===== src/rtl/cache_arb_pkg.sv =====
// Shared types, default widths and the grant-pick helper for the I/D cache memory-port arbiter.
package cache_arb_pkg;

    localparam int unsigned ADDR_WIDTH_DEF = 32;
    localparam int unsigned LINE_WIDTH_DEF = 256;

    typedef enum logic [1:0] {
        IDLE   = 2'd0,
        I_BUSY = 2'd1,
        D_BUSY = 2'd2
    } arb_state_t;

    typedef enum logic {
        GRANT_I = 1'b0,
        GRANT_D = 1'b1
    } grant_t;

    // Lone requester wins outright; on contention the side that did not win last time goes next.
    function automatic grant_t pick_grant(input logic i_req, input logic d_req, input grant_t last);
        grant_t g;
        if (i_req && d_req) begin
            g = (last == GRANT_I) ? GRANT_D : GRANT_I;
        end else if (d_req) begin
            g = GRANT_D;
        end else begin
            g = GRANT_I;
        end
        return g;
    endfunction

endpackage


===== src/rtl/cache_arbiter.sv =====
// Shares one physical-memory port between the I-cache and D-cache miss sequencers,
// alternating on contention and steering the memory response back to the granted cache.
module cache_arbiter
    import cache_arb_pkg::*;
#(
    parameter int unsigned ADDR_WIDTH = ADDR_WIDTH_DEF,
    parameter int unsigned LINE_WIDTH = LINE_WIDTH_DEF
) (
    input  logic                  clk,
    input  logic                  rst,
    input  logic                  i_pmem_read,
    input  logic [ADDR_WIDTH-1:0] i_pmem_address,
    output logic [LINE_WIDTH-1:0] i_pmem_rdata,
    output logic                  i_pmem_resp,
    input  logic                  d_pmem_read,
    input  logic                  d_pmem_write,
    input  logic [ADDR_WIDTH-1:0] d_pmem_address,
    input  logic [LINE_WIDTH-1:0] d_pmem_wdata,
    output logic [LINE_WIDTH-1:0] d_pmem_rdata,
    output logic                  d_pmem_resp,
    output logic                  pmem_read,
    output logic                  pmem_write,
    output logic [ADDR_WIDTH-1:0] pmem_address,
    output logic [LINE_WIDTH-1:0] pmem_wdata,
    input  logic [LINE_WIDTH-1:0] pmem_rdata,
    input  logic                  pmem_resp
);

    arb_state_t            state_q, state_d;
    grant_t                last_q, last_d;
    grant_t                winner;
    logic                  i_req, d_req;
    logic                  read_d, write_d;
    logic [ADDR_WIDTH-1:0] addr_d;
    logic [LINE_WIDTH-1:0] wdata_d;

    // State, grant history and the registered memory-side stage.
    always_ff @(posedge clk or posedge rst) begin
        if (rst) begin
            state_q      <= IDLE;
            last_q       <= GRANT_I;
            pmem_read    <= 1'b0;
            pmem_write   <= 1'b0;
            pmem_address <= '0;
            pmem_wdata   <= '0;
        end else begin
            state_q      <= state_d;
            last_q       <= last_d;
            pmem_read    <= read_d;
            pmem_write   <= write_d;
            pmem_address <= addr_d;
            pmem_wdata   <= wdata_d;
        end
    end

    // Next-state and next memory-side values; busy states hold everything until pmem_resp.
    always_comb begin
        state_d = state_q;
        last_d  = last_q;
        read_d  = pmem_read;
        write_d = pmem_write;
        addr_d  = pmem_address;
        wdata_d = pmem_wdata;
        i_req   = i_pmem_read;
        d_req   = d_pmem_read | d_pmem_write;
        winner  = pick_grant(i_req, d_req, last_q);

        case (state_q)
            IDLE: begin
                if (i_req || d_req) begin
                    last_d = winner;
                    if (winner == GRANT_D) begin
                        state_d = D_BUSY;
                        addr_d  = d_pmem_address;
                        // A simultaneous read+write is a protocol error; the write-back wins.
                        if (d_pmem_write) begin
                            write_d = 1'b1;
                            wdata_d = d_pmem_wdata;
                        end else begin
                            read_d  = 1'b1;
                        end
                    end else begin
                        state_d = I_BUSY;
                        addr_d  = i_pmem_address;
                        read_d  = 1'b1;
                    end
                end
            end
            I_BUSY, D_BUSY: begin
                if (pmem_resp) begin
                    state_d = IDLE;
                    read_d  = 1'b0;
                    write_d = 1'b0;
                end
            end
            default: begin
                state_d = IDLE;
                read_d  = 1'b0;
                write_d = 1'b0;
            end
        endcase
    end

    // Response steering is combinational so the granted cache sees pmem_resp in the same cycle.
    assign i_pmem_resp  = (state_q == I_BUSY) && pmem_resp;
    assign d_pmem_resp  = (state_q == D_BUSY) && pmem_resp;
    assign i_pmem_rdata = i_pmem_resp ? pmem_rdata : '0;
    assign d_pmem_rdata = d_pmem_resp ? pmem_rdata : '0;

endmodule


===== config.mk =====
export PLATFORM = ihp-sg13g2
export DESIGN_NAME = cache_arbiter
export DESIGN_NICKNAME = d
export VERILOG_FILES = /design/src/rtl/cache_arb_pkg.sv /design/src/rtl/cache_arbiter.sv
export SDC_FILE = /design/constraint.sdc
export NUM_CORES = 1
export LEC_CHECK = 0
export BUFFER_PORTS_ARGS = -buffer_cell sg13g2_buf_2
export CAP_MARGIN = 25
export CORE_AREA = 25 25 446 449
export DETAILED_ROUTE_END_ITERATION = 6
export DIE_AREA = 0 0 471 474
export PLACE_DENSITY = 0.35
export SYNTH_ARGS = -nofsm -noshare
export SYNTH_HDL_FRONTEND = slang
export SYNTH_SLANG_ARGS = --single-unit

===== constraint.sdc =====
create_clock -name clk -period 15.5 [get_ports clk]
set_input_delay 3.1 -clock clk [delete_from_list [all_inputs] [get_ports clk]]
set_output_delay 3.1 -clock clk [all_outputs]
set_load 0.03 [all_outputs]

==> results.json, run 1 <==
{
  "comb_power_share_pct": 42.4,
  "antenna_found_initial": 5,
  "drcViolationCount": 0,
  "cp.required_ns": 12.40,
  "clockBufferDepth": 3,
  "cp_max_fo": 8,
  "rr_startpoint": "state_q[0]",
  "fp.coreArea_sq_mm": 0.176,
  "grt_use_total_pct": 9.31,
  "crit_path_start": "pmem_resp",
  "drtPass1Iterations": 5,
  "die-height_um": 474,
  "drv_slew": 0,
  "synth_area_leaders": "dfrbpq_1 (52%), mux2_1 (21%), and2_1 (17%)",
  "fmax_ghz": 0.123,
  "insertion_delay_ns": 0.28,
  "tns_ns": 0,
  "grt_pass1_vias": 16500,
  "rsz0062_at_grt": "no",
  "max_stage_delay_ns": 0.33,
  "p_per_area_mw_per_mm2": 101,
  "max-slew-margin-rel_pct": 72.5,
  "placed_area_sq_mm": 0.0389,
  "p_leak_nw": 8720,
  "num_io_pins": 1386,
  "p_switching_mw": 1.46,
  "synth_top_cell_area_share_pct": 52.5,
  "post-cts-setup-buffers": 0,
  "synth_area_leader_cell": "dfrbpq_1",
  "hold_violations": 0,
  "dr_wl_metal3_um": 73000,
  "avgViaCountPerCell": 5.65,
  "port_buffers": 1385,
  "wl_metal2_um": 89100,
  "drt_iter0_markers": 1053,
  "synthCells": 1246,
  "n_tap_cell": 0,
  "cp-start-kind": "input pin",
  "outcome": "complete, no violations",
  "synthFlopType": "dfrbpq_1",
  "fanout_violations": 0,
  "final_util_pct": 23.3,
  "diodes": 0,
  "path_class": "in2out",
  "p_clk_share_pct": 17.1,
  "post_cts_resize_count": 0,
  "fin_worst_skew_ns": 0.0125,
  "path_cells": "buf_2 -> inv_1 -> nor2_1 -> buf_1 -> buf_1 -> buf_1 -> buf_1 -> buf_1 -> and2_1 -> buf_2",
  "nNetsFinal": 3351,
  "ant_nets": 0,
  "syn-cell-area_sq_mm": 0.0274,
  "synth.net_count": 1828,
  "ys_seq_area_share_pct": 52.5,
  "arrival_ns": 5.01,
  "syn_area_per_cell_sq_um": 22.0,
  "cts.clk_slew.worst_paths_ns": 0.02,
  "worst_hold_path_type": "reg2reg",
  "crit_top_cell": "buf_1",
  "worst_slew_pin_slew_ns": 0.690,
  "final_cell_area_sq_mm": 0.0412,
  "swShare_pct": 34.9,
  "fin_hold_ws_ns": 0.291,
  "p_seq_share_pct": 40.4,
  "yosys_warnings": 1,
  "finalWirelength_um": 170000,
  "wl_metal4_um": 7650,
  "dieArea_sq_mm": 0.223,
  "area_growth_pct": 50.5,
  "cts_tree": "done",
  "drv_cap": 0,
  "place_congestion": 0.702,
  "setup_viol": 0,
  "slowest_stage": "nor2_1",
  "layout-drive-gt1-share_pct": 51.8,
  "min-delay-start": "pmem_read",
  "routedWlPerCell_um": 61.3,
  "overflow": 0,
  "min_period_over_period_pct": 52.3,
  "netlist-cell-type-count": 19,
  "p_int_mw": 2.71,
  "start_util_pct": 15.5,
  "vias": 15700,
  "hpwl_um": 156000,
  "clock_sinks": 293,
  "rows": 111,
  "fin_crit_ns": 8.11,
  "grt_pass1_wl_um": 208000,
  "cts_max_level": 3,
  "ys_ff_latch": 293,
  "die_w_um": 471,
  "nFillCells": 12400,
  "grt_start_max_net_pins": 9,
  "end_kind": "output pin",
  "vdd_drop_max_uv": 847,
  "ctsRootBufferMaster": "buf_16",
  "cts_inserted_buffers": 46,
  "post_cts_hold_buffer_count": 0
}
[routing by layer]
metal | global-route usage (%) | up-vias | part of all wire (%)
Metal5 | 0.0106 | - | 0.16
Metal3 | 14.4 | 425 | 43
Metal1 | - | 7362 | -
Metal2 | 22.8 | 7857 | 52
Metal4 | 0.983 | 20 | 4.5
[metrics by stage]
stage                     instances  total power [mW]  setup slack, ns
after detailed placement       2721              3.49             7.35
after CTS                      2771              4.21             7.34
after floorplan                1246              2.84             7.25
after global routing           2771              4.35             7.18
final                          2771              4.17             7.39
after global placement         2721              3.50             7.42
[Yosys cell counts, drive strengths merged, types with 2 or more instances]
library cell and count:
a21oi 5, o21ai 3, nor2 5, mux2 320, dfrbpq 293, inv 5
buf 95, and2 512, nand2 2
[worst paths after layout]
| check | cells after the start | endpoint | slack (ns) |
|---|---|---|---|
| max in group asynchronous | 7 | pmem_wdata[27] | 11.11 |
| worst min-delay path | 2 | pmem_read | 0.29 |
| worst max register to register | 8 | pmem_address[2] | 13.43 |
| worst min register to register | 2 | pmem_read | 0.29 |
| min in group asynchronous | 3 | pmem_wdata[206] | 3.30 |
| worst max-delay path | 10 | d_pmem_rdata[210] | 7.39 |
[worst max-delay path, delay by kind of cell]
kind,cells,cell delay (ns)
buffers and inverters,8,1.39
AND/OR/NAND/NOR,2,0.52
[placed cells by master (no fill, tap or decap), types with 2 or more instances in the layout]
| cell type | count |
|---|---|
| buf_2 | 1385 |
| and2_1 | 512 |
| mux2_1 | 320 |
| dfrbpq_1 | 293 |
| buf_1 | 185 |
| buf_16 | 49 |
| a21oi_1 | 5 |
| inv_1 | 5 |
| nor2_1 | 4 |
| o21ai_1 | 3 |
| nand2_1 | 2 |
[cell families after synthesis]
| kind of cell | share of synthesized area [%] |
|---|---|
| and+or+nand+nor | 17.4 |
| muxes | 21.2 |
| buffers and inverters | 8.63 |
| AOI/OAI and AO/OA | 0.305 |
| DFF | 52.5 |
[power by group through the flow]
stage	Sequential, mW	Clock [mW]	Combinational [mW]
after floorplan	2.03	0	0.813
after global placement	1.70	0	1.80
after detailed placement	1.69	0	1.80
after CTS	1.69	0.721	1.80
after global routing	1.72	0.750	1.88
final	1.69	0.715	1.77
[area by class of cell]
class,count,area (sq um),share of cell area (%)
clock buffer,50,2250,5.46
sequential,293,14400,34.9
timing repair buffer,1570,13900,33.8
multi-input combinational,853,10600,25.8
inverter,5,27.2,0.0661
[registers in the layout (all words and copies together) (netlist names)]
| name | flops |
|---|---|
| pmem_wdata | 256 |
| pmem_address | 32 |
| state_q | 2 |
| last_q | 1 |
| pmem_read | 1 |
| pmem_write | 1 |
Power figures use the tool's default switching activity.
==> run 2: changes to the inputs <==
Settings changed: CORE_AREA 25 25 446 449 to 25 25 444 447, DIE_AREA 0 0 471 474 to 0 0 469 472, PLACE_DENSITY 0.35 to 0.37.
Clock period 15.5 ns to 6.6 ns, I/O delays scaled along.
==> results.json, run 2 (same netlist as run 1, synthesis figures left out) <==
{
  "vdd_drop_max_uv": 1930,
  "clockBufferDepth": 3,
  "grt_pass1_wl_um": 214000,
  "grt_start_max_net_pins": 9,
  "die-height_um": 472,
  "area_growth_pct": 50.5,
  "clock_sinks": 293,
  "layout.cells.most_common": "buf_2",
  "post_cts_resize_count": 0,
  "grt_use_total_pct": 9.77,
  "p_per_area_mw_per_mm2": 237,
  "fp.coreArea_sq_mm": 0.176,
  "drtPass1Iterations": 5,
  "place_congestion": 0.676,
  "nFillCells": 12500,
  "p_clk_share_pct": 17.1,
  "p_int_mw": 6.35,
  "port_buffers": 1385,
  "comb_power_share_pct": 42.5,
  "start_util_pct": 15.6,
  "overflow": 0,
  "num_io_pins": 1386,
  "worst_slew_pin_slew_ns": 0.599,
  "swShare_pct": 34.9,
  "n_tap_cell": 0,
  "cts_tree": "done",
  "crit_buf_inv": 7,
  "die_w_um": 469,
  "layout-drive-gt1-share_pct": 52.0,
  "fin_worst_skew_ns": 0.00699,
  "drt_iter0_markers": 1212,
  "cts_inserted_buffers": 46,
  "post_cts_hold_buffer_count": 0,
  "finalWirelength_um": 176000,
  "hpwl_um": 160000,
  "fanout_violations": 0,
  "rows": 111,
  "max_stage_delay_ns": 0.30,
  "wl_metal2_um": 92500,
  "avgViaCountPerCell": 5.66,
  "p_seq_share_pct": 40.4,
  "layout_common_cells": "buf_2 (1390), and2_1 (512), mux2_1 (320)",
  "crit_top_cell": "buf_1",
  "max-slew-margin-rel_pct": 76.1,
  "final_util_pct": 23.4,
  "wl_metal4_um": 6260,
  "path_delay_family": "buffers and inverters",
  "end_kind": "output pin",
  "rsz0062_at_grt": "no",
  "routedWlPerCell_um": 63.4,
  "path_class": "in2out",
  "dieArea_sq_mm": 0.221,
  "ant_nets": 0,
  "path_cells": "buf_2 -> and3_1 -> buf_1 -> buf_1 -> buf_1 -> buf_1 -> buf_1 -> and2_1 -> buf_2",
  "vias": 15700,
  "slowest_stage": "and3_1",
  "outcome": "complete, no violations",
  "fin_crit_ns": 4.26,
  "min_period_over_period_pct": 64.5,
  "cp-start-kind": "input pin",
  "cts_max_level": 3,
  "grt_pass1_vias": 16300,
  "fmax_ghz": 0.235,
  "worst_hold_path_type": "reg2reg",
  "ctsRootBufferMaster": "buf_16",
  "worst_slack_ns": 2.34,
  "cp.required_ns": 5.28,
  "post-cts-setup-buffers": 0,
  "nNetsFinal": 3348,
  "cp_max_fo": 8,
  "drv_slew": 0,
  "tns_ns": 0,
  "p_switching_mw": 3.41,
  "arrival_ns": 2.94,
  "hold_violations": 0,
  "antenna_found_initial": 26,
  "post-place-ws_ns": 2.24,
  "top_register": "pmem_wdata",
  "drv_cap": 0,
  "largest_reg_flops": 256,
  "p_leak_nw": 8660,
  "insertion_delay_ns": 0.28,
  "cts.clk_slew.worst_paths_ns": 0.03,
  "dr_wl_metal3_um": 76600,
  "setup_viol": 0,
  "drcViolationCount": 0,
  "top_regs": "pmem_wdata (256), pmem_address (32), state_q (2)"
}
run 2: changes by cell type in the layout (fill, tap and decap cells not counted):
cell,delta
antennanp,+2
buf_1,-8
buf_2,+5
buf_8,-1
inv_1,+1
inv_2,+1
run 2: path summary, 6_finish.rpt:
check,start,end,slack (ns),depth (start not counted)
min reg2reg,pmem_read,pmem_read,0.29,2
max,pmem_resp,i_pmem_rdata[44],2.34,9
max reg2reg,state_q[0],pmem_wdata[222],4.36,8
max in group asynchronous,rst,pmem_wdata[39],3.69,8
min in group asynchronous,rst,pmem_wdata[104],1.38,2
min,pmem_read,pmem_read,0.29,2
run 2: worst min-delay path, cell delays in order (launching register included):
cell and delay [ns]:
dfrbpq_1 0.17, a21oi_1 0.04, nor2_1 0.04
run 2: routing by layer:
layer | share of wire [%] | up-vias | track usage [%]
Metal5 | 0.12 | - | 0
Metal4 | 3.6 | 30 | 0.535
Metal3 | 44 | 457 | 15.3
Metal2 | 53 | 7855 | 24.1
Metal1 | - | 7343 | -
run 2: stage by stage:
| stage | std cells | area (sq um) | hold WS [ns] | total power [mW] |
|---|---|---|---|---|
| after floorplan | 1246 | 27400 | 0.282 | 6.68 |
| after global routing | 2771 | 41200 | 0.303 | 10.2 |
| after detailed placement | 2718 | 38900 | 0.275 | 8.18 |
| after global placement | 2718 | 38900 | 0.272 | 8.20 |
| final | 2771 | 41200 | 0.288 | 9.77 |
| after CTS | 2769 | 41100 | 0.291 | 9.87 |
run 2: cell type report:
type                            count  area (sq um)  share of cell area (%)
Sequential cell                   293         14400                    34.9
Timing Repair Buffer             1567         13900                    33.8
Multi-Input combinational cell    853         10600                    25.8
Clock buffer                       49          2220                    5.40
Inverter                            5          27.2                  0.0661
Clock inverter                      2          12.7                  0.0309
Antenna cell                        2          10.9                  0.0264
run 2: power by group through the flow:
stage	clock network, mW	registers [mW]	logic [mW]
floorplan	0	4.77	1.91
global placement	0	3.98	4.22
detailed placement	0	3.97	4.21
CTS	1.70	3.97	4.20
global route	1.77	4.04	4.39
finish	1.67	3.95	4.15
==> run 3: changes to the inputs <==
Settings changed: CORE_AREA 25 25 444 447 to 25 25 448 451, DIE_AREA 0 0 469 472 to 0 0 473 476, PLACE_DENSITY 0.37 to 0.35.
Clock period 6.6 ns to 4.3 ns, I/O delays scaled along.
==> results.json, run 3 (same netlist as run 1, synthesis figures left out) <==
{
  "setup_viol": 0,
  "port_buffers": 1385,
  "outcome": "finished with violations",
  "hold_violations": 0,
  "dieArea_sq_mm": 0.225,
  "p_leak_nw": 8860,
  "die-height_um": 476,
  "drv_slew": 0,
  "cts.clk_slew.worst_paths_ns": 0.02,
  "slowest_stage": "nor2_1",
  "grt_pass1_wl_um": 209000,
  "final_util_pct": 23.1,
  "cts_max_level": 3,
  "path_delay_family": "buffers and inverters",
  "worst_slew_pin_slew_ns": 0.595,
  "avgViaCountPerCell": 5.71,
  "end_kind": "output pin",
  "post_cts_hold_buffer_count": 0,
  "layout_common_cells": "buf_2 (1395), and2_1 (512), mux2_1 (320)",
  "vdd_drop_max_uv": 3170,
  "wl_metal4_um": 6730,
  "routedWlPerCell_um": 61.3,
  "hpwl_um": 156000,
  "grt_pass1_vias": 16700,
  "cts_inserted_buffers": 46,
  "antenna_found_initial": 10,
  "post_cts_resize_count": 0,
  "vias": 15900,
  "fin_crit_ns": 3.14,
  "p_per_area_mw_per_mm2": 364,
  "dr_wl_metal3_um": 75800,
  "cp_max_fo": 8,
  "rsz0062_at_grt": "no",
  "n_tap_cell": 0,
  "top_regs": "pmem_wdata (256), pmem_address (32), state_q (2)",
  "clockBufferDepth": 3,
  "place_congestion": 0.722,
  "fin_worst_skew_ns": 0.00517,
  "fanout_violations": 1,
  "finalWirelength_um": 170000,
  "grt_use_total_pct": 9.26,
  "ant_nets": 0,
  "cp-start-kind": "input pin",
  "largest_reg_flops": 256,
  "post-cts-setup-buffers": 0,
  "fp.coreArea_sq_mm": 0.179,
  "start_util_pct": 15.3,
  "min_period_over_period_pct": 73.0,
  "drcViolationCount": 0,
  "placedCellCount": 2727,
  "layout-drive-gt1-share_pct": 52.3,
  "crit_buf_inv": 6,
  "post-place-ws_ns": 1.08,
  "num_io_pins": 1386,
  "area_growth_pct": 51.0,
  "nNetsFinal": 3357,
  "insertion_delay_ns": 0.27,
  "worst_hold_path_type": "reg2reg",
  "die_w_um": 473,
  "final_cell_area_sq_mm": 0.0413,
  "layout.cells.most_common": "buf_2",
  "fmax_ghz": 0.319,
  "rows": 112,
  "path_class": "in2out",
  "overflow": 0,
  "path_cells": "buf_2 -> inv_1 -> nor2_1 -> buf_8 -> buf_1 -> buf_1 -> and2_1 -> buf_2",
  "arrival_ns": 2.28,
  "instances_no_fill": 2779,
  "cts_tree": "done",
  "tns_ns": 0,
  "worst_slack_ns": 1.16,
  "failed_checks": "max-fanout violations",
  "cp.required_ns": 3.44,
  "nFillCells": 12700,
  "seqCellArea_sq_mm": 0.0144,
  "clock_sinks": 293,
  "multiInputGateArea_sq_mm": 0.0106,
  "wl_metal2_um": 87800,
  "top_register": "pmem_wdata",
  "drtPass1Iterations": 4,
  "grt_start_max_net_pins": 9,
  "max-slew-margin-rel_pct": 76.3,
  "ctsRootBufferMaster": "buf_16",
  "drv_cap": 0,
  "drt_iter0_markers": 1231,
  "placed_area_sq_mm": 0.0391,
  "max_stage_delay_ns": 0.46
}
## run 3: through the flow
stage | hold WS, ns | power [mW]
floorplan | 0.282 | 10.2
global placement | 0.275 | 12.6
detailed placement | 0.282 | 12.6
CTS | 0.288 | 15.2
global route | 0.307 | 15.7
finish | 0.280 | 15.0
## run 3: path summary, 6_finish.rpt
check	slack, ns	startpoint	end	cells past startpoint
worst max-delay path	1.16	pmem_resp	d_pmem_rdata[153]	8
worst min-delay path	0.28	pmem_read	pmem_read	2
worst max register to register	2.42	state_q[0]	pmem_wdata[223]	7
worst min register to register	0.28	pmem_read	pmem_read	2
max in group asynchronous	2.26	rst	pmem_wdata[45]	7
min in group asynchronous	1.09	rst	pmem_wdata[132]	3
## run 3: area by class of cell
| cell class | count | share of cell area, % |
|---|---|---|
| sequential | 293 | 34.8 |
| timing repair buffer | 1576 | 34.0 |
| multi-input combinational | 853 | 25.8 |
| clock buffer | 49 | 5.38 |
| inverter | 5 | 0.0703 |
| clock inverter | 2 | 0.0308 |
| antenna | 1 | 0.0132 |
## run 3: worst min-delay path: stages, from the launching register on
cell	delay (ns)
dfrbpq_1	0.17
a21oi_1	0.04
nor2_1	0.03
## run 3: layer usage
layer	vias up	share of wire, %	track usage [%]
Metal1	7372	-	-
Metal2	7983	52	22.4
Metal3	493	44	14.6
Metal4	28	3.9	0.778
Metal5	-	0.10	0
## run 3: power breakdown
| group | switching [mW] | internal (mW) | total (mW) |
|---|---|---|---|
| Sequential | 0.508 | 5.59 | 6.10 |
| Clock | 0.871 | 1.66 | 2.54 |
| Combinational | 3.85 | 2.52 | 6.38 |
